Note: the PDK is modified. The flow below ran on IHP SG13G2 with a modified .lib file, in which the cells' delays, pin capacitances and power were randomly rescaled. The results are therefore not those of the original IHP SG13G2. The other PDK files (.lef, .gds, wire RC) are unchanged.

[config.mk]
export PLATFORM = ihp-sg13g2
export DESIGN_NAME = var_table
export DESIGN_NICKNAME = d
export VERILOG_FILES = /design/src/rtl/var_table_pkg.sv /design/src/rtl/var_table_ram.sv /design/src/rtl/var_table.sv
export SDC_FILE = /design/constraint.sdc
export NUM_CORES = 1
export LEC_CHECK = 0
export BUFFER_PORTS_ARGS = -buffer_cell sg13g2_buf_2
export CORE_UTILIZATION = 40
export CTS_BUF_LIST = sg13g2_buf_4 sg13g2_buf_8
export CTS_CLUSTER_DIAMETER = 80
export DETAILED_ROUTE_END_ITERATION = 12
export LIB_FILES = /design/modified/sg13g2_stdcell_typ_1p20V_25C.lib
export SYNTH_ARGS = -nofsm -noshare
export SYNTH_HDL_FRONTEND = slang
export SYNTH_HIERARCHICAL = 1
export SYNTH_SLANG_ARGS = --single-unit
export TNS_END_PERCENT = 30
[constraint.sdc]
create_clock -name clock -period 1.8 [get_ports clock]
set_clock_uncertainty 0.2 [all_clocks]
set_input_delay 0.18 -clock clock [delete_from_list [all_inputs] [get_ports clock]]
set_output_delay 0.18 -clock clock [all_outputs]
set_load 0.02 [all_outputs]
[src/rtl/var_table_pkg.sv]
// Shared constants and types for the BCP variable table.
// Default geometry: 8 entries of 8-bit assignment masks.
package var_table_pkg;

    localparam int unsigned VAR_TABLE_ADDR_W  = 3;
    localparam int unsigned VAR_TABLE_VAR_NUM = 8;
    localparam int unsigned VAR_TABLE_DEPTH   = 1 << VAR_TABLE_ADDR_W;

    // One table entry at the default width
    typedef logic [VAR_TABLE_VAR_NUM-1:0] var_vec_t;

endpackage : var_table_pkg

[src/rtl/var_table_ram.sv]
// Storage array for var_table: synchronous clear, synchronous write,
// asynchronous (combinational) read. The read data is registered by the top.
// Ports:
//   i_clk      clock, all state on rising edge
//   i_rst_n    synchronous active-low clear of every entry
//   i_wr_en    write strobe
//   i_addr     entry index for both read and write
//   i_wr_data  data written on i_wr_en
//   o_rd_data_c  combinational read of the addressed entry
module var_table_ram
    import var_table_pkg::*;
#(
    parameter int unsigned address_width = VAR_TABLE_ADDR_W,
    parameter int unsigned var_num       = VAR_TABLE_VAR_NUM
) (
    input  logic                     i_clk,
    input  logic                     i_rst_n,
    input  logic                     i_wr_en,
    input  logic [address_width-1:0] i_addr,
    input  logic [var_num-1:0]       i_wr_data,
    output logic [var_num-1:0]       o_rd_data_c
);

    localparam int unsigned DEPTH = 1 << address_width;

    logic [var_num-1:0] r_mem [DEPTH];

    // Clear-all on reset, otherwise single-entry write
    always_ff @(posedge i_clk) begin
        if (!i_rst_n) begin
            for (int unsigned i = 0; i < DEPTH; i++) begin
                r_mem[i] <= '0;
            end
        end else if (i_wr_en) begin
            r_mem[i_addr] <= i_wr_data;
        end
    end

    assign o_rd_data_c = r_mem[i_addr];

endmodule : var_table_ram

[src/rtl/var_table.sv]
// Variable table for the BCP engine: single shared-address port that either
// reads or writes each cycle, with a registered read output.
// Optional build macro VAR_TABLE_WRITE_THROUGH_EN: when defined, a write also
// loads dout with din at the same edge; otherwise dout holds during writes.
// Ports:
//   clock    system clock
//   reset    synchronous active-low reset (clears table and dout)
//   en       access enable
//   r_w      1 = read, 0 = write
//   address  entry index
//   din      write data
//   dout     registered read data (1-cycle latency)
module var_table
    import var_table_pkg::*;
#(
    parameter int unsigned address_width = VAR_TABLE_ADDR_W,
    parameter int unsigned var_num       = VAR_TABLE_VAR_NUM
) (
    input  logic                     clock,
    input  logic                     reset,
    input  logic                     en,
    input  logic                     r_w,
    input  logic [address_width-1:0] address,
    input  logic [var_num-1:0]       din,
    output logic [var_num-1:0]       dout
);

    logic               w_rd;
    logic               w_wr;
    logic [var_num-1:0] w_rd_data;
    logic [var_num-1:0] r_dout;

    // Access decode
    assign w_rd = en &  r_w;
    assign w_wr = en & ~r_w;

    var_table_ram #(
        .address_width (address_width),
        .var_num       (var_num)
    ) u_ram (
        .i_clk       (clock),
        .i_rst_n     (reset),
        .i_wr_en     (w_wr),
        .i_addr      (address),
        .i_wr_data   (din),
        .o_rd_data_c (w_rd_data)
    );

    // Output register; reset wins over any access in the same cycle
    always_ff @(posedge clock) begin
        if (!reset) begin
            r_dout <= '0;
        end else if (w_rd) begin
            r_dout <= w_rd_data;
`ifdef VAR_TABLE_WRITE_THROUGH_EN
        end else if (w_wr) begin
            r_dout <= din;
`endif
        end
    end

    assign dout = r_dout;

endmodule : var_table

[ihp-sg13g2_excerpts/config.mk]
# Some lines of ihp-sg13g2/config.mk
# The design's config.mk overrides what is set with ?=.
export DONT_USE_CELLS += \
sg13g2_lgcp_1 \
sg13g2_sighold \
sg13g2_slgcp_1 \
sg13g2_dfrbp_2
export IO_PLACER_V ?= Metal2
export IO_PLACER_H ?= Metal3
export MIN_ROUTING_LAYER    ?= Metal2
export MAX_ROUTING_LAYER    ?= Metal5
[ihp-sg13g2_excerpts/tech.lef]
# Some lines of ihp-sg13g2/lef/sg13g2_tech.lef
LAYER Metal1
  TYPE ROUTING ;
  DIRECTION HORIZONTAL ;
  PITCH 0.42 ;
  WIDTH 0.16 ;
END Metal1
LAYER Metal2
  TYPE ROUTING ;
  DIRECTION VERTICAL ;
  PITCH 0.48 ;
  WIDTH 0.20 ;
END Metal2
LAYER Metal3
  TYPE ROUTING ;
  DIRECTION HORIZONTAL ;
  PITCH 0.42 ;
  WIDTH 0.20 ;
END Metal3
LAYER Metal4
  TYPE ROUTING ;
  DIRECTION VERTICAL ;
  PITCH 0.48 ;
  WIDTH 0.20 ;
END Metal4
LAYER Metal5
  TYPE ROUTING ;
  DIRECTION HORIZONTAL ;
  PITCH 0.42 ;
  WIDTH 0.20 ;
END Metal5
# Some lines of ihp-sg13g2/lef/sg13g2_stdcell.lef
SITE CoreSite
  CLASS CORE ;
  SIZE 0.48 BY 3.78 ;
END CoreSite
[ihp-sg13g2_excerpts/setRC.tcl]
# Some lines of ihp-sg13g2/setRC.tcl
# Resistance in kohm and capacitance in pF, per um of wire. Final timing uses extracted values instead.
set_layer_rc -layer Metal2 -resistance 2.53519E-03 -capacitance 1.69121E-04
set_layer_rc -layer Metal3 -resistance 1.54329E-03 -capacitance 1.82832E-04
set_layer_rc -layer Metal4 -resistance 6.31424E-04 -capacitance 1.66454E-04
set_layer_rc -layer Metal5 -resistance 6.84051E-04 -capacitance 8.57431E-05
set_wire_rc -signal -resistance 2.07259E-03 -capacitance 1.73072E-04
set_wire_rc -clock -resistance 2.48603E-03 -capacitance 1.44812E-04
[ihp-sg13g2_excerpts/modified/cells.lib]
/* Modified .lib (not the original IHP SG13G2 values) */
/* An excerpt, not the whole library; the values are the modified ones that the flow read. It holds,
   for a selection of cell families, the type with the most instances after synthesis of the first
   run. It also covers part of the worst setup path after layout of the first run. Delay tables are
   given for some arcs of that path, cut to the rows and columns near its slews and loads. Where
   several tables fit an arc's edges, the slowest sets its delay; tables that set no delay on this
   path are left out. The other tables are samples, cut to their first index points. Other cells,
   attributes and tables are omitted. */
/* /design/modified/sg13g2_stdcell_typ_1p20V_25C.lib (modified) */
library (sg13g2_stdcell_typ_1p20V_25C) {
  delay_model : table_lookup;
  capacitive_load_unit (1,pf);
  leakage_power_unit : "1pW";
  time_unit : "1ns";
  voltage_unit : "1V";
  nom_voltage : 1.2;
  power_lut_template (POWER_7x7ds1) {
    variable_1 : input_transition_time;
    variable_2 : total_output_net_capacitance;
  }
  lu_table_template (TIMING_DELAY_7x7ds1) {
    variable_1 : input_net_transition;
    variable_2 : total_output_net_capacitance;
  }
  power_lut_template (passive_POWER_7x1ds1) {
    variable_1 : input_transition_time;
  }
  cell (sg13g2_a21oi_1) {
    area : 9.072;
    cell_leakage_power : 152.254;
    pin (Y) {
      direction : "output";
      function : "!((A1*A2)+B1)";
      timing () {
        related_pin : "A1";
        timing_sense : negative_unate;
        timing_type : combinational;
        cell_rise (TIMING_DELAY_7x7ds1) {
          index_1 ("0.0186, 0.0966");
          index_2 ("0.001, 0.0234, 0.039");
          values ( \
            "0.0473793, 0.18049, 0.271423", \
            "0.0733743, 0.213274, 0.304635" \
          );
        }
      }
    }
    pin (A1) {
      direction : "input";
      capacitance : 0.00271253;
      rise_capacitance : 0.00268733;
      fall_capacitance : 0.00273773;
    }
    pin (A2) {
      direction : "input";
      capacitance : 0.00274454;
      rise_capacitance : 0.00278624;
      fall_capacitance : 0.00270284;
    }
    pin (B1) {
      direction : "input";
      capacitance : 0.00259046;
      rise_capacitance : 0.00265392;
      fall_capacitance : 0.00252701;
    }
  }
  cell (sg13g2_and2_1) {
    area : 9.072;
    cell_leakage_power : 127.977;
    pin (X) {
      direction : "output";
      function : "(A*B)";
      timing () {
        related_pin : "A";
        timing_sense : positive_unate;
        timing_type : combinational;
        cell_rise (TIMING_DELAY_7x7ds1) {
          index_1 ("0.0186, 0.0966, 0.174");
          index_2 ("0.001, 0.0234");
          values ( \
            "0.0755791, 0.153993", \
            "0.112275, 0.191799", \
            "0.136357, 0.216822" \
          );
        }
      }
    }
    pin (A) {
      direction : "input";
      capacitance : 0.00203405;
      rise_capacitance : 0.0020355;
      fall_capacitance : 0.00203259;
    }
    pin (B) {
      direction : "input";
      capacitance : 0.0020289;
      rise_capacitance : 0.0020716;
      fall_capacitance : 0.00198619;
    }
  }
  cell (sg13g2_buf_1) {
    area : 7.2576;
    pin (X) {
      direction : "output";
      function : "A";
      timing () {
        related_pin : "A";
        timing_sense : positive_unate;
        timing_type : combinational;
        cell_rise (TIMING_DELAY_7x7ds1) {
          index_1 ("0.0186, 0.0966");
          index_2 ("0.001, 0.0234, 0.039");
          values ( \
            "0.0675932, 0.156828, 0.216092", \
            "0.112845, 0.20295, 0.26231" \
          );
        }
      }
    }
    pin (A) {
      direction : "input";
      capacitance : 0.00210495;
      rise_capacitance : 0.00213224;
      fall_capacitance : 0.00207767;
    }
  }
  cell (sg13g2_buf_2) {
    area : 9.072;
    pin (X) {
      direction : "output";
      function : "A";
      timing () {
        related_pin : "A";
        timing_sense : positive_unate;
        timing_type : combinational;
        cell_rise (TIMING_DELAY_7x7ds1) {
          index_1 ("0.0186, 0.0966, 0.174");
          index_2 ("0.001, 0.0468");
          values ( \
            "0.0762529, 0.171635", \
            "0.127171, 0.224023", \
            "0.160117, 0.258983" \
          );
        }
      }
    }
    pin (A) {
      direction : "input";
      capacitance : 0.00243591;
      rise_capacitance : 0.00247659;
      fall_capacitance : 0.00239523;
    }
  }
  cell (sg13g2_buf_8) {
    area : 23.5872;
    cell_leakage_power : 554.152;
    pin (X) {
      direction : "output";
      function : "A";
    }
    pin (A) {
      direction : "input";
      capacitance : 0.00796618;
      rise_capacitance : 0.00809923;
      fall_capacitance : 0.00783313;
    }
  }
  cell (sg13g2_dfrbpq_1) {
    area : 48.9888;
    cell_leakage_power : 525.831;
    pin (Q) {
      direction : "output";
      function : "IQ";
      timing () {
        related_pin : "CLK";
        timing_sense : non_unate;
        timing_type : rising_edge;
        cell_rise (TIMING_DELAY_7x7ds1) {
          index_1 ("0.0186, 0.0966, 0.174");
          index_2 ("0.001, 0.0234");
          values ( \
            "0.173506, 0.245927", \
            "0.21521, 0.288269", \
            "0.243703, 0.316628" \
          );
        }
      }
    }
    pin (CLK) {
      direction : "input";
      capacitance : 0.00240962;
      rise_capacitance : 0.00258333;
      fall_capacitance : 0.00220696;
      internal_power () {
        rise_power (passive_POWER_7x1ds1) {
          index_1 ("0.0186, 0.0966, 0.174");
          values ( \
            "0.00662808, 0.0063963, 0.00641214" \
          );
        }
      }
    }
    pin (D) {
      direction : "input";
      capacitance : 0.00123507;
      rise_capacitance : 0.00122629;
      fall_capacitance : 0.00124386;
    }
    pin (RESET_B) {
      direction : "input";
      capacitance : 0.00442539;
      rise_capacitance : 0.00443403;
      fall_capacitance : 0.00441819;
    }
    ff (IQ,IQN) {
      clear : "RESET_B'";
      clocked_on : "CLK";
      next_state : "D";
    }
  }
  cell (sg13g2_dlygate4sd3_1) {
    area : 16.3296;
    pin (X) {
      direction : "output";
      function : "A";
      timing () {
        related_pin : "A";
        timing_sense : positive_unate;
        timing_type : combinational;
        cell_rise (TIMING_DELAY_7x7ds1) {
          index_1 ("0.0186, 0.0966, 0.174");
          index_2 ("0.001, 0.0234");
          values ( \
            "0.469269, 0.575219", \
            "0.52451, 0.630511", \
            "0.565317, 0.671205" \
          );
        }
        cell_fall (TIMING_DELAY_7x7ds1) {
          index_1 ("0.0186, 0.0966");
          index_2 ("0.001, 0.0234");
          values ( \
            "0.488145, 0.594391", \
            "0.546822, 0.653035" \
          );
        }
      }
    }
    pin (A) {
      direction : "input";
      capacitance : 0.00139663;
      rise_capacitance : 0.00137934;
      fall_capacitance : 0.00141393;
    }
  }
  cell (sg13g2_mux4_1) {
    area : 38.1024;
    cell_leakage_power : 520.772;
    pin (X) {
      direction : "output";
      function : "(A0*(!S0*!S1))+(A1*(S0*!S1))+(A2*(!S0*S1))+(A3*(S0*S1))";
      timing () {
        related_pin : "A0";
        timing_sense : positive_unate;
        timing_type : combinational;
        cell_rise (TIMING_DELAY_7x7ds1) {
          index_1 ("0.0186, 0.0966");
          index_2 ("0.001, 0.0234, 0.039");
          values ( \
            "0.148492, 0.234549, 0.283113", \
            "0.184082, 0.270284, 0.318867" \
          );
        }
      }
    }
    pin (A0) {
      direction : "input";
      capacitance : 0.00228157;
      rise_capacitance : 0.00231722;
      fall_capacitance : 0.00224591;
    }
    pin (A1) {
      direction : "input";
      capacitance : 0.00226299;
      rise_capacitance : 0.00229645;
      fall_capacitance : 0.00222953;
    }
    pin (A2) {
      direction : "input";
      capacitance : 0.00228046;
      rise_capacitance : 0.0023147;
      fall_capacitance : 0.00224623;
    }
    pin (A3) {
      direction : "input";
      capacitance : 0.0023311;
      rise_capacitance : 0.00236438;
      fall_capacitance : 0.00229782;
    }
    pin (S0) {
      direction : "input";
      capacitance : 0.006764;
      rise_capacitance : 0.00806114;
      fall_capacitance : 0.00546686;
    }
    pin (S1) {
      direction : "input";
      capacitance : 0.0041148;
      rise_capacitance : 0.00416011;
      fall_capacitance : 0.0040695;
    }
  }
  cell (sg13g2_nand2_1) {
    area : 7.2576;
    cell_leakage_power : 103.994;
    pin (Y) {
      direction : "output";
      function : "!(A*B)";
      internal_power () {
        related_pin : "B";
        rise_power (POWER_7x7ds1) {
          index_1 ("0.0186, 0.0966");
          index_2 ("0.001, 0.0234");
          values ( \
            "0.00118925, 0.0012792", \
            "0.00109625, 0.00119621" \
          );
        }
      }
    }
    pin (A) {
      direction : "input";
      capacitance : 0.00253962;
      rise_capacitance : 0.00257632;
      fall_capacitance : 0.00250291;
    }
    pin (B) {
      direction : "input";
      capacitance : 0.00262075;
      rise_capacitance : 0.00272451;
      fall_capacitance : 0.00251698;
    }
  }
  cell (sg13g2_nand4_1) {
    area : 10.8864;
    pin (Y) {
      direction : "output";
      function : "!(A*B*C*D)";
      timing () {
        related_pin : "D";
        timing_sense : negative_unate;
        timing_type : combinational;
        cell_fall (TIMING_DELAY_7x7ds1) {
          index_1 ("0.0966, 0.174, 0.3294");
          index_2 ("0.001, 0.0234");
          values ( \
            "0.113146, 0.301584", \
            "0.13156, 0.325973", \
            "0.15859, 0.368176" \
          );
        }
      }
    }
    pin (A) {
      direction : "input";
      capacitance : 0.00252651;
      rise_capacitance : 0.00255417;
      fall_capacitance : 0.00249883;
    }
    pin (B) {
      direction : "input";
      capacitance : 0.0026491;
      rise_capacitance : 0.00273414;
      fall_capacitance : 0.00256405;
    }
    pin (C) {
      direction : "input";
      capacitance : 0.00266558;
      rise_capacitance : 0.00276181;
      fall_capacitance : 0.00256935;
    }
    pin (D) {
      direction : "input";
      capacitance : 0.00263942;
      rise_capacitance : 0.00274672;
      fall_capacitance : 0.00253213;
    }
  }
  cell (sg13g2_nor2_2) {
    area : 10.8864;
    cell_leakage_power : 169.178;
    pin (Y) {
      direction : "output";
      function : "!(A+B)";
      timing () {
        related_pin : "A";
        timing_sense : negative_unate;
        timing_type : combinational;
        cell_rise (TIMING_DELAY_7x7ds1) {
          index_1 ("0.0186, 0.0966, 0.174");
          index_2 ("0.001, 0.0234");
          values ( \
            "0.036243, 0.0977068", \
            "0.0577099, 0.125946", \
            "0.0686232, 0.147872" \
          );
        }
      }
    }
    pin (A) {
      direction : "input";
      capacitance : 0.00481676;
      rise_capacitance : 0.00477881;
      fall_capacitance : 0.0048547;
    }
    pin (B) {
      direction : "input";
      capacitance : 0.00465159;
      rise_capacitance : 0.00477343;
      fall_capacitance : 0.00452973;
    }
  }
  cell (sg13g2_o21ai_1) {
    area : 9.072;
    cell_leakage_power : 189.96;
    pin (Y) {
      direction : "output";
      function : "!((A1+A2)*B1)";
      timing () {
        related_pin : "B1";
        timing_sense : negative_unate;
        timing_type : combinational;
        when : "(!A1 * A2)";
        cell_rise (TIMING_DELAY_7x7ds1) {
          index_1 ("0.0186, 0.0966, 0.174");
          index_2 ("0.001, 0.0234");
          values ( \
            "0.0330262, 0.130867", \
            "0.0629899, 0.185543", \
            "0.0787655, 0.231147" \
          );
        }
      }
      internal_power () {
        related_pin : "B1";
        rise_power (POWER_7x7ds1) {
          index_1 ("0.0186, 0.0966");
          index_2 ("0.001, 0.0234, 0.039");
          values ( \
            "0.0009839, 0.00128227, 0.00127784", \
            "0.000894797, 0.00114514, 0.00116778" \
          );
        }
      }
    }
    pin (A1) {
      direction : "input";
      capacitance : 0.00404586;
      rise_capacitance : 0.00415702;
      fall_capacitance : 0.0039347;
    }
    pin (A2) {
      direction : "input";
      capacitance : 0.00400872;
      rise_capacitance : 0.00423305;
      fall_capacitance : 0.00378439;
    }
    pin (B1) {
      direction : "input";
      capacitance : 0.00385156;
      rise_capacitance : 0.00395954;
      fall_capacitance : 0.00374357;
    }
  }
  cell (sg13g2_or2_1) {
    area : 9.072;
    cell_leakage_power : 105.703;
    pin (X) {
      direction : "output";
      function : "(A+B)";
      timing () {
        related_pin : "A";
        timing_sense : positive_unate;
        timing_type : combinational;
        cell_rise (TIMING_DELAY_7x7ds1) {
          index_1 ("0.0186, 0.0966, 0.174");
          index_2 ("0.001, 0.0234, 0.039");
          values ( \
            "0.0862411, 0.187182, 0.253634", \
            "0.143102, 0.244843, 0.311376", \
            "0.17977, 0.282842, 0.349313" \
          );
        }
      }
    }
    pin (A) {
      direction : "input";
      capacitance : 0.00266625;
      rise_capacitance : 0.00265604;
      fall_capacitance : 0.00267645;
    }
    pin (B) {
      direction : "input";
      capacitance : 0.00248089;
      rise_capacitance : 0.00253688;
      fall_capacitance : 0.00242489;
    }
  }
  cell (sg13g2_tiehi) {
    area : 7.2576;
    cell_leakage_power : 83.6152;
    pin (L_HI) {
      direction : "output";
      function : "1";
    }
  }
}
The following results are with the modified .lib, not the original.
# Word level (Yosys, flattened, before mapping)
# Memory sizes are Yosys's and may differ from the RTL's. A register that Yosys moved wholly into a read port is not among the register bits.
# Cells that the tools add are included.
# word_totals
reg_bits,0
latch_bits,0
ramBits,64
rom_bits,0
inputBits,15
output_inout_bits,8
memories,1
# memory_table
memory,words,width,read_ports,rd_clocked_by_memory_dff,write_ports,line,source
u_ram.r_mem,8,8,1,1,8,var_table_ram.sv:26,logic [var_num-1:0] r_mem [DEPTH];
# op_classes
n_addsub,0
n_mul,0
div_mod_pow,0
order_cmp,0
n_eq_ne,0
shifts,0
n_mux,7
bitwise_logic,3
reduce_logical,2
# op_table
op,n
$mux 8,1
$reduce_or 8->1,1
$mux 1,5
$mux 3,1
$and 1x1->1,2
$logic_not 1->1,1
$not 1->1,1

# Depth between registers and ports, before layout
# Gate-level depths: netlist of the first run.
# logic_depth
ltp_word,7
ltp_mapped,8

# By module
# The synthesis of the first run kept the hierarchy.
# modules_own_cells
mod,n_inst,cells_per_inst,area_each_um2,seq_area_each_um2
var_table_ram,1,325,5971.2,3135.3
var_table,1,39,714.9,391.9

# Worst setup path before layout of the first run
# No wires, ideal clock.
# synth_path
kind,input -> register
startpoint,input port en
endpoint,memory u_ram/r_mem[1][5] (netlist name)
setup_time_ns,0.146
t_arrival_ns,1.011
slack_ns,0.442
path_stages,7
path_cell_list,buf_8 nor2b_1 nand3_1 nor3_2 buf_8 nand2_2 o21ai_1
# synth_lines
item,line,source
"start, declared",var_table.sv:21,"input logic en,"
"end, declared",var_table_ram.sv:26,

# Worst setup path after layout of the first run
# layout_path
startpoint,input port reset
endpoint,register r_dout[0] (netlist: dout[0]) (read register of u_ram.r_mem)
# layout_via
elab_chain_cells,1
# layout_rtl
item,line,source
"start, declared",var_table.sv:20,"input logic reset,"
$logic_not 1->1 (no line),-,
"end, declared",var_table.sv:31,logic [var_num-1:0] r_dout;
# Every way passes these cells.

# Use of the excerpt's cells after synthesis of the first run
# synth_cell_usage
cell_type,n,total_area_um2
nand2_1,135,979.8
o21ai_1,73,662.3
dfrbpq_1,72,3527.2
buf_8,15,353.8
mux4_1,14,533.4
nand4_1,8,87.1
nor2_2,6,65.3
buf_1,6,43.5
a21oi_1,3,27.2
buf_2,2,18.1
or2_1,2,18.1
tiehi,2,14.5
and2_1,1,9.1
types not in the excerpt (10),25,346.5
total,364,6686.0

# Slew, load and delay along the final worst setup path of the first run
# Loads are pin plus wire capacitance. Wire resistance can move a delay away from a plain table lookup.
# layout_launch
kind,input -> register
port_arrival_ns,0.1800
# layout_arcs
cell_type,pins,edge_in_out,input_wire_delay_ns,in_slew_ns,load_pF,arc_delay_ns
dlygate4sd3_1,A -> X,rise -> rise,0.0001,0.0001,0.0062,0.4807
buf_2,A -> X,rise -> rise,0.0001,0.0621,0.0290,0.1632
buf_1,A -> X,rise -> rise,0.0005,0.0941,0.0346,0.2441
nand4_1,D -> Y,rise -> fall,0.0002,0.1995,0.0040,0.1628
dlygate4sd3_1,A -> X,fall -> fall,0.0000,0.0943,0.0053,0.5655
o21ai_1,B1 -> Y,fall -> rise,0.0000,0.0588,0.0015,0.0508
# layout_capture
t_arrival_ns,1.8481
required_ns,1.9135
slack_ns,0.0654

The following results are with the modified .lib, not the original.
==> impl_metrics.py, run 1 <==
metrics = {
    "clock_network": {
        "cts_resized": 0,
        "htree_levels": 4,
        "path_clk_slew_ns": 0.05,
        "clock_path_buffers": 2,
        "cts_buffers": 17,
        "ctsHoldBuffers": 13,
        "cts_tree": "done",
        "cts_setup_buffers": 0,
        "cts.sinks": 72,
        "clock_latency_ns": 0.46,
        "root_buffer": "buf_4",
    },
    "global_route": {
        "grt_max_degree": 17,
        "track_usage_pct": 6.09,
        "grt_pass1_vias": 2956,
        "overflow": 0,
        "grt_first_pass_wirelength_um": 18200,
        "antenna_found_initial": 0,
    },
    "synthesis": {
        "synth_top_flop_cell": "dfrbpq_1",
        "synth_seq_area_share_pct": 52.8,
        "yosys-top-cells-area": "dfrbpq_1 53%, nand2_1 15%, o21ai_1 9.9%",
        "synth_top_cell_by_area": "dfrbpq_1",
        "synth.cell_area_um2": 6690,
        "synth_top_area_share_pct": 52.8,
        "synth_compound_area_share_pct": 10.5,
        "ys_ff_latch": 72,
        "syn_area_per_cell_um2": 18.4,
        "synth_xor_area_share_pct": 0,
        "synthTopCellsByCount": "135 x nand2_1, 73 x o21ai_1, 72 x dfrbpq_1",
        "ys_types": 23,
        "syn_inst": 364,
        "synth_comb_area_leader": "simple AND/OR/NAND/NOR gates",
        "synth_mux_area_share_pct": 10.4,
        "ys_warn_count": 4,
        "synth_most_common_cell": "nand2_1",
        "synthSimpleGateAreaFrac_pct": 19.3,
    },
    "power_and_ir_drop": {
        "p_per_area_nw_per_um2": 314,
        "ir_drop_uv": 9790,
        "power_leakage_nw": 748,
        "finalPower_mw": 2.51,
    },
    "route": {
        "ant_nets": 0,
        "avgViaCountPerCell": 5.60,
        "drt_first_pass_iters": 5,
        "wirelength_um": 11500,
        "vias": 2880,
        "dr_wl_metal4_um": 237,
        "wl_metal2_um": 5940,
        "drc": 0,
        "wl_per_cell_um": 22.4,
        "wl_metal3_um": 5350,
        "drt-initial-drc-count": 173,
    },
    "setup_path": {
        "crit_start": "reset",
        "reg2reg_depth": 5,
        "endpoint_kind": "flop",
        "r2r_slack_ns": 0.20,
        "crit_required_ns": 1.91,
        "r2r_end": "dout[0]$_SDFFE_PN0P_",
        "cp-start-kind": "input port",
        "path_max_fanout": 8,
        "path_class": "input port to flop",
        "timing.rr.start": "u_ram/r_mem[6][0]$_SDFFCE_PN0P_",
        "worstPathArrival_ns": 1.85,
    },
    "timing": {
        "tightest_slew_ns": 0.248,
        "min_period_ns": 1.73,
        "hold_viol": 0,
        "whs_ns": 0.0300,
        "fin_crit_sh_pct": 96.4,
        "slew_headroom_pct": 90.1,
        "fanout_violations": 1,
        "timing.fmax_ghz": 0.577,
        "final-max-slew-violation-count": 0,
        "finalSetupTns_ns": 0,
        "setup_viol": 0,
        "fin_ws_ns": 0.0654,
        "rsz0062_at_grt": "no",
    },
    "floorplanning": {
        "die_w_um": 164,
        "ios": 23,
        "taps": 0,
        "die_y_um": 164,
        "die_area_um2": 27000,
        "num_rows": 33,
        "start_util_pct": 41.7,
        "core_um2": 16000,
    },
    "final_layout": {
        "nNetsFinal": 523,
        "stdcell_area_um2": 7990,
        "antenna-diode-count": 0,
        "stdcell_count": 514,
        "drive_gt1_share_pct": 12.3,
        "syn_to_final_growth_pct": 19.4,
        "postLayoutCoreUtil_pct": 49.8,
    },
    "placement": {
        "port_buffers": 22,
        "detailedPlacementHpwl_um": 8560,
        "dp.cells": 476,
        "place_congestion": 0.461,
        "pre_cts_slack_ns": 0.195,
        "place_area_um2": 7340,
    },
    "run_status": {
        "violations": "max-fanout violations",
        "outcome": "finished with violations",
    },
    "job": {
        "drv_cap": 0,
    },
    "hold_path": {
        "hp-class": "input port to flop",
        "whs_endpoint": "u_ram/r_mem[5][4]$_SDFFCE_PN0P_",
        "min_path_cells": 5,
        "min_from": "address[0]",
    },
}
layer usage:
layer	global-route usage, %	up-vias	part of all wire, %
Metal1	-	1533	-
Metal2	14.7	1300	52
Metal3	10.1	47	46
Metal4	0	0	2.1
Metal5	0	-	0
state kept, by name, summed over array words and instances (netlist names):
name         count
u_ram/r_mem     64
dout             8
logic make-up (layout without fill, tap and decap cells):
logic type             after synthesis  count (layout)
buffers and inverters               26             106
muxes                               23              23
and+or+nand+nor                    164             164
AOI/OAI and AO/OA                   77              77
other                                2              72
DFF                                 72              72
power by group:
group | internal (mW) | switching (mW)
sequential | 1.31 | 0.00531
clock | 0.641 | 0.401
combinational | 0.0642 | 0.0884
worst max-delay path by stage:
stage	cells after the start	slack, ns	to
2_1_floorplan	7	0.44	u_ram/r_mem[1][5]$_SDFFCE_PN0P_
3_3_place_gp	7	0.21	u_ram/r_mem[2][1]$_SDFFCE_PN0P_
3_5_place_dp	8	0.19	dout[3]$_SDFFE_PN0P_
4_1_cts	6	0.14	dout[0]$_SDFFE_PN0P_
5_1_grt	6	0.01	dout[0]$_SDFFE_PN0P_
6_report	6	0.07	dout[0]$_SDFFE_PN0P_
cells in the final DEF (no fill, tap or decap):
master / instances
tiehi: 72
inv_1: 8
buf_2: 33
mux4_1: 14
dfrbpq_1: 72
nor2_2: 6
nor2b_1: 2
buf_8: 19
nand3_1: 2
a21oi_1: 3
nand3b_1: 1
buf_1: 32
a22oi_1: 1
or2_1: 2
o21ai_1: 73
buf_4: 1
nor2_1: 1
nor3_2: 2
nand2_1: 135
and2_1: 1
nand4_1: 8
mux2_1: 9
dlygate4sd3_1: 13
nand2_2: 2
nand2b_1: 2
final cells by class:
class | instances | area (um^2)
Timing Repair Buffer | 81 | 815
Clock buffer | 17 | 392
Fill cell | 918 | 8060
Sequential cell | 72 | 3530
Tie cell | 72 | 523
Clock inverter | 8 | 43.5
Multi-Input combinational cell | 264 | 2690
critical path, cell delays in order:
cell,delay (ns)
dlygate4sd3_1,0.48
buf_2,0.16
buf_1,0.24
nand4_1,0.16
dlygate4sd3_1,0.57
o21ai_1,0.05
(Power assumes the default switching activity.)
==> inputs of run 2 (changes only) <==
BUFFER_PORTS_ARGS = -buffer_cell sg13g2_buf_4   (was -buffer_cell sg13g2_buf_2)
The following results are with the modified .lib, not the original.
==> run 2 against run 1 <==
The run still ends with max-fanout violations unresolved; fmax rose by 3.6%; global-route usage rose by 0.34 points; register-to-register slack improved by 0.34 ns; first-iteration DRC count fell by 18%; worst setup slack improved by 0.060 ns; wire length rose by 4.0%; via count fell by 0.10%; non-clock buffer count rose by 3; highest routed layer unchanged; die area did not move; largest power group unchanged; flip-flop and latch count did not move.
==> impl_metrics.py, run 2 (synthesized netlist as in run 1, its figures left out) <==
metrics = {
    "setup_path": {
        "timing.rr.start": "u_ram/r_mem[6][4]$_SDFFCE_PN0P_",
        "crit_required_ns": 1.90,
        "cp-start-kind": "input port",
        "path_class": "input port to flop",
        "r2r_end": "u_ram/r_mem[6][4]$_SDFFCE_PN0P_",
        "path_max_fanout": 7,
        "endpoint_kind": "flop",
        "reg2reg_depth": 3,
        "worstPathArrival_ns": 1.78,
        "r2r_slack_ns": 0.54,
    },
    "power_and_ir_drop": {
        "power_leakage_nw": 724,
        "comb_power_share_pct": 6.6,
        "sw_frac_of_total_pct": 19.9,
        "p_int_mw": 2.02,
        "p_per_area_nw_per_um2": 308,
        "pwr-share-seq_pct": 51.9,
        "switchingPower_mw": 0.504,
        "p_clk_share_pct": 41.5,
        "ir_drop_uv": 16500,
    },
    "timing": {
        "final-max-slew-violation-count": 0,
        "rsz0062_at_grt": "no",
        "finalSetupTns_ns": 0,
        "timing.fmax_ghz": 0.597,
        "fin_crit_sh_pct": 93.0,
        "min_period_ns": 1.67,
        "setup_viol": 0,
        "hold_viol": 0,
        "fanout_violations": 1,
        "slew_headroom_pct": 85.8,
        "tightest_slew_ns": 0.355,
    },
    "placement": {
        "place_congestion": 0.450,
        "port_buffers": 22,
        "detailedPlacementHpwl_um": 8650,
    },
    "floorplanning": {
        "die_w_um": 164,
        "taps": 0,
        "num_rows": 33,
        "start_util_pct": 41.7,
        "die_y_um": 164,
        "core_um2": 16000,
        "die_area_um2": 27000,
        "ios": 23,
    },
    "route": {
        "avgViaCountPerCell": 5.56,
        "drc": 0,
        "vias": 2877,
        "wl_per_cell_um": 23.2,
        "drt_first_pass_iters": 4,
        "wirelength_um": 12000,
        "drt-initial-drc-count": 142,
        "ant_nets": 0,
    },
    "final_layout": {
        "largest_register": "u_ram/r_mem",
        "nNetsFinal": 526,
        "final_common_cell": "nand2_1",
        "antenna-diode-count": 0,
        "postLayoutCoreUtil_pct": 51.2,
        "syn_to_final_growth_pct": 23.0,
        "final_cell_mix": "135 x nand2_1, 73 x o21ai_1, 72 x dfrbpq_1, 72 x tiehi, 27 x buf_1",
        "drive_gt1_share_pct": 12.4,
        "largest_reg_flops": 64,
    },
    "clock_network": {
        "root_buffer": "buf_4",
        "htree_levels": 4,
        "clock_path_buffers": 2,
        "clock_latency_ns": 0.46,
        "cts_tree": "done",
        "cts_buffers": 17,
        "cts_resized": 0,
        "cts.sinks": 72,
        "path_clk_slew_ns": 0.05,
    },
    "global_route": {
        "grt_pass1_vias": 3067,
        "grt_first_pass_wirelength_um": 19100,
        "track_usage_pct": 6.42,
        "grt_max_degree": 17,
        "overflow": 0,
        "antenna_found_initial": 0,
    },
    "hold_path": {
        "hp-class": "input port to flop",
        "min_from": "address[1]",
        "whs_endpoint": "u_ram/r_mem[0][1]$_SDFFCE_PN0P_",
        "min_path_cells": 5,
    },
    "job": {
        "drv_cap": 0,
    },
    "run_status": {
        "outcome": "finished with violations",
        "violations": "max-fanout violations",
    },
}
==> run 2: cell types whose count changed in the layout (fill, tap and decap cells not counted), sizes merged <==
cell and delta:
dlygate4sd3 +7, buf -4
==> run 2: critical path, stage by stage <==
cell and delay, ns:
dlygate4sd3_1 0.47, buf_4 0.15, nor2b_1 0.15, nand3b_1 0.25, nor2_2 0.21, buf_2 0.22
nand2_1 0.08, o21ai_1 0.06
==> run 2: repair_timing <==
item | 4_1_cts | 5_1_grt
setup buffers | 0 | 0
hold buffers | 21 | 0
endpoints found under the setup margin | 0 | 1
hold endpoints to repair | 72 | 0
==> run 2: stage by stage <==
stage | instance area (um^2) | hold slack (ns) | std cells | worst slack [ns] | power [mW]
3_3_place_gp | 7460 | 0.118 | 472 | 0.187 | 1.47
4_1_cts | 8240 | 0.0165 | 518 | 0.0779 | 2.55
2_1_floorplan | 7190 | 0.0839 | 434 | 0.442 | 1.43
6_report | 8220 | 0.0340 | 517 | 0.126 | 2.53
5_1_grt | 8220 | 0.0342 | 517 | 0.0671 | 2.64
3_5_place_dp | 7460 | 0.127 | 472 | 0.176 | 1.47
==> run 2: power groups by stage <==
stage	clock network (mW)	logic, mW	registers, mW
after floorplan	0	0.0993	1.33
after global placement	0	0.142	1.33
after detailed placement	0	0.143	1.33
after CTS	1.07	0.165	1.31
after global routing	1.14	0.185	1.31
final	1.05	0.168	1.31
==> run 2: worst max path at each step <==
stage / startpoint / to / slack (ns)
6_report: en / u_ram/r_mem[4][0]$_SDFFCE_PN0P_ / 0.13
3_3_place_gp: reset / u_ram/r_mem[6][6]$_SDFFCE_PN0P_ / 0.19
2_1_floorplan: en / u_ram/r_mem[1][5]$_SDFFCE_PN0P_ / 0.44
5_1_grt: en / u_ram/r_mem[6][4]$_SDFFCE_PN0P_ / 0.07
3_5_place_dp: reset / u_ram/r_mem[6][6]$_SDFFCE_PN0P_ / 0.18
4_1_cts: u_ram/r_mem[6][3]$_SDFFCE_PN0P_ / dout[3]$_SDFFE_PN0P_ / 0.08
==> run 2: metal layers <==
metal / wire length, um / track usage (%) / vias up
Metal1: - / - / 1539
Metal2: 6040 / 14.8 / 1299
Metal3: 5730 / 11.2 / 39
Metal4: 217 / 0 / 0
Metal5: 0 / 0 / -
==> run 2: area by class of cell <==
cell class	count	area, um^2
repair buffers	84	1050
clock buffers	17	392
tie cells	72	523
fillers	910	7830
flip-flops and latches	72	3530
clock inverters	8	43.5
multi-input cells	264	2690
==> inputs of run 3 (changes only) <==
ABC_AREA = 1   (was not set)
The following results are with the modified .lib, not the original.
==> run 3 against run 2 <==
The flow finishes with violations (negative hold slack, max-fanout violations); via count grew 10%; register-to-register slack gained 0.11 ns; combinational power is 3% higher; flip-flop and latch count unchanged; wire length rose by 11%; non-clock buffer count is 20 lower; count of clock-buffer cells in the layout is the same; critical endpoint is now u_ram/r_mem[2][0]$_SDFFCE_PN0P_; largest cell class unchanged; largest power group unchanged.
==> impl_metrics.py, run 3 <==
metrics = {
    "synthesis": {
        "ys_types": 16,
        "synth.cell_area_um2": 6680,
        "syn_area_per_cell_um2": 14.3,
        "synthTopCellsByCount": "275 x nand2_1, 72 x dfrbpq_1, 27 x nor2_1",
        "synth_top_area_share_pct": 52.8,
        "synth_top_flop_cell": "dfrbpq_1",
        "ys_ff_latch": 72,
        "ys_warn_count": 4,
        "synth_top_cell_by_area": "dfrbpq_1",
        "yosys-top-cells-area": "dfrbpq_1 53%, nand2_1 30%, nor3_2 3.4%",
        "synth_seq_area_share_pct": 52.8,
        "syn_inst": 466,
        "synth_most_common_cell": "nand2_1",
    },
    "global_route": {
        "grt_first_pass_wirelength_um": 21200,
        "grt_pass1_vias": 3302,
        "top_usage_layer": "Metal2",
        "track_usage_pct": 7.23,
        "grt_max_degree": 17,
        "metal4_usage_pct": 0.102,
        "antenna_found_initial": 0,
        "use_metal3_pct": 11.8,
        "grt_use_metal2_pct": 17.6,
        "overflow": 0,
    },
    "setup_path": {
        "cp-start-kind": "input port",
        "critPathMaxStageDelay_ns": 0.74,
        "path_class": "input port to flop",
        "crit_required_ns": 1.94,
        "r2r_slack_ns": 0.65,
        "endpoint_kind": "flop",
        "crit_slowest_cell": "dlygate4sd3_1",
        "reg2reg_depth": 3,
        "path_buf_inv": 4,
        "worstPathArrival_ns": 1.89,
        "crit_cells": 7,
        "crit_chain": "buf_4, inv_2, dlygate4sd3_1, nor2_2, nand2_1, dlygate4sd3_1, nand2_1",
        "path_max_fanout": 8,
        "critPathTopFamily": "buffers and inverters",
    },
    "timing": {
        "rsz0062_at_grt": "no",
        "timing.fmax_ghz": 0.572,
        "whs_ns": -0.0299,
        "slew_headroom_pct": 84.9,
        "hold_viol": 4,
        "fin_crit_sh_pct": 97.1,
        "finalSetupTns_ns": 0,
        "tightest_slew_ns": 0.380,
        "setup_viol": 0,
        "min_period_ns": 1.75,
        "final-max-slew-violation-count": 0,
        "fanout_violations": 1,
    },
    "power_and_ir_drop": {
        "ir_drop_uv": 3920,
        "p_per_area_nw_per_um2": 306,
        "power_leakage_nw": 697,
    },
    "final_layout": {
        "stdcell_area_um2": 8350,
        "nNetsFinal": 628,
        "final_common_cell": "nand2_1",
        "postLayoutCoreUtil_pct": 52.0,
        "largest_register": "u_ram/r_mem",
        "largest_reg_flops": 64,
        "antenna-diode-count": 0,
        "syn_to_final_growth_pct": 25.1,
        "stdcell_count": 619,
        "final_cell_mix": "275 x nand2_1, 72 x dfrbpq_1, 72 x tiehi, 27 x nor2_1, 25 x nand3_1",
        "drive_gt1_share_pct": 12.3,
    },
    "clock_network": {
        "path_clk_slew_ns": 0.05,
        "clock_path_buffers": 2,
        "clock_latency_ns": 0.47,
        "cts_tree": "done",
        "root_buffer": "buf_4",
        "htree_levels": 4,
        "cts_resized": 0,
        "cts_buffers": 17,
        "cts.sinks": 72,
    },
    "floorplanning": {
        "num_rows": 33,
        "ios": 23,
        "die_w_um": 164,
        "core_um2": 16000,
        "die_area_um2": 27000,
        "taps": 0,
        "die_y_um": 164,
        "start_util_pct": 41.6,
    },
    "run_status": {
        "outcome": "finished with violations",
        "violations": "negative hold slack, max-fanout violations",
    },
    "route": {
        "vias": 3175,
        "avgViaCountPerCell": 5.13,
        "drt-initial-drc-count": 163,
        "drt_first_pass_iters": 4,
        "wl_per_cell_um": 21.6,
        "drc": 0,
        "ant_nets": 0,
        "wirelength_um": 13400,
    },
    "placement": {
        "detailedPlacementHpwl_um": 9600,
        "port_buffers": 22,
        "place_congestion": 0.463,
        "place_area_um2": 7550,
        "dp.cells": 572,
    },
    "hold_path": {
        "min_path_cells": 7,
        "hp-class": "input port to flop",
    },
    "job": {
        "drv_cap": 0,
    },
}
run 3: cell count changes in the layout (fill, tap and decap cells not counted), moves of 5 or more:
cell     previous run  this run
o21ai_1            73         0
buf_8              21        16
nand2_1           135       275
mux4_1             14         0
nor2_1              1        27
nor2_2              6        15
inv_1               8        20
buf_2              10         1
nand3_1             2        25
mux2_1              9         0
nor3_2              2        14
nand4_1             8         0
nor2b_1             2         9
buf_1              27        19
run 3: report_power, final:
| part | internal [mW] | switching [mW] | total, mW |
|---|---|---|---|
| combinational | 0.0622 | 0.111 | 0.173 |
| sequential | 1.31 | 0.00834 | 1.32 |
| clock | 0.642 | 0.417 | 1.06 |
| total | 2.02 | 0.536 | 2.55 |
run 3: cell families (layout without fill, tap and decap cells):
logic type             after synthesis  count (layout)  share of synthesized area (%)
AND/OR/NAND/NOR                    368             368                           43.8
other                                2              72                          0.217
flip-flops                          72              72                           52.8
buffers and inverters               24             107                           3.18
run 3: layout make-up:
cell class,count,area (um^2)
repair buffers,64,826
multi-input cells,368,2920
clock buffers,17,392
fillers,970,7700
tie cells,72,523
clock inverters,8,43.5
inverters,18,116
flip-flops and latches,72,3530
run 3: metal layers:
layer	up-vias	routed length (um)
Metal4	0	393
Metal2	1401	6840
Metal1	1723	-
Metal3	51	6130
Metal5	-	0
run 3: final timing paths:
path | endpoint | startpoint
worst max register to register | u_ram/r_mem[4][1]$_SDFFCE_PN0P_ | u_ram/r_mem[4][1]$_SDFFCE_PN0P_
worst min register to register | u_ram/r_mem[7][3]$_SDFFCE_PN0P_ | u_ram/r_mem[7][3]$_SDFFCE_PN0P_
worst min-delay path | u_ram/r_mem[3][0]$_SDFFCE_PN0P_ | address[1]
worst max-delay path | u_ram/r_mem[2][0]$_SDFFCE_PN0P_ | reset
run 3: worst register-to-register path, delay by kind of cell (launching register included):
family / cells / stage delay (ns)
buffers and inverters: 1 / 0.51
DFF: 1 / 0.21
and+or+nand+nor: 2 / 0.10
run 3: through the flow:
step                      hold slack [ns]  setup slack, ns  total power, mW
after floorplan                    0.0863            0.597             1.42
after global placement             0.0963            0.215             1.49
after detailed placement            0.100            0.213             1.49
after CTS                          0.0139           0.0400             2.57
after global routing              0.00241           0.0320             2.67
final                             -0.0299           0.0530             2.55
run 3: what timing repair did:
action,4_1_cts,5_1_grt
hold buffers,23,0
setup endpoints to repair,0,4
endpoints found under the hold margin,72,0
setup buffers,0,0
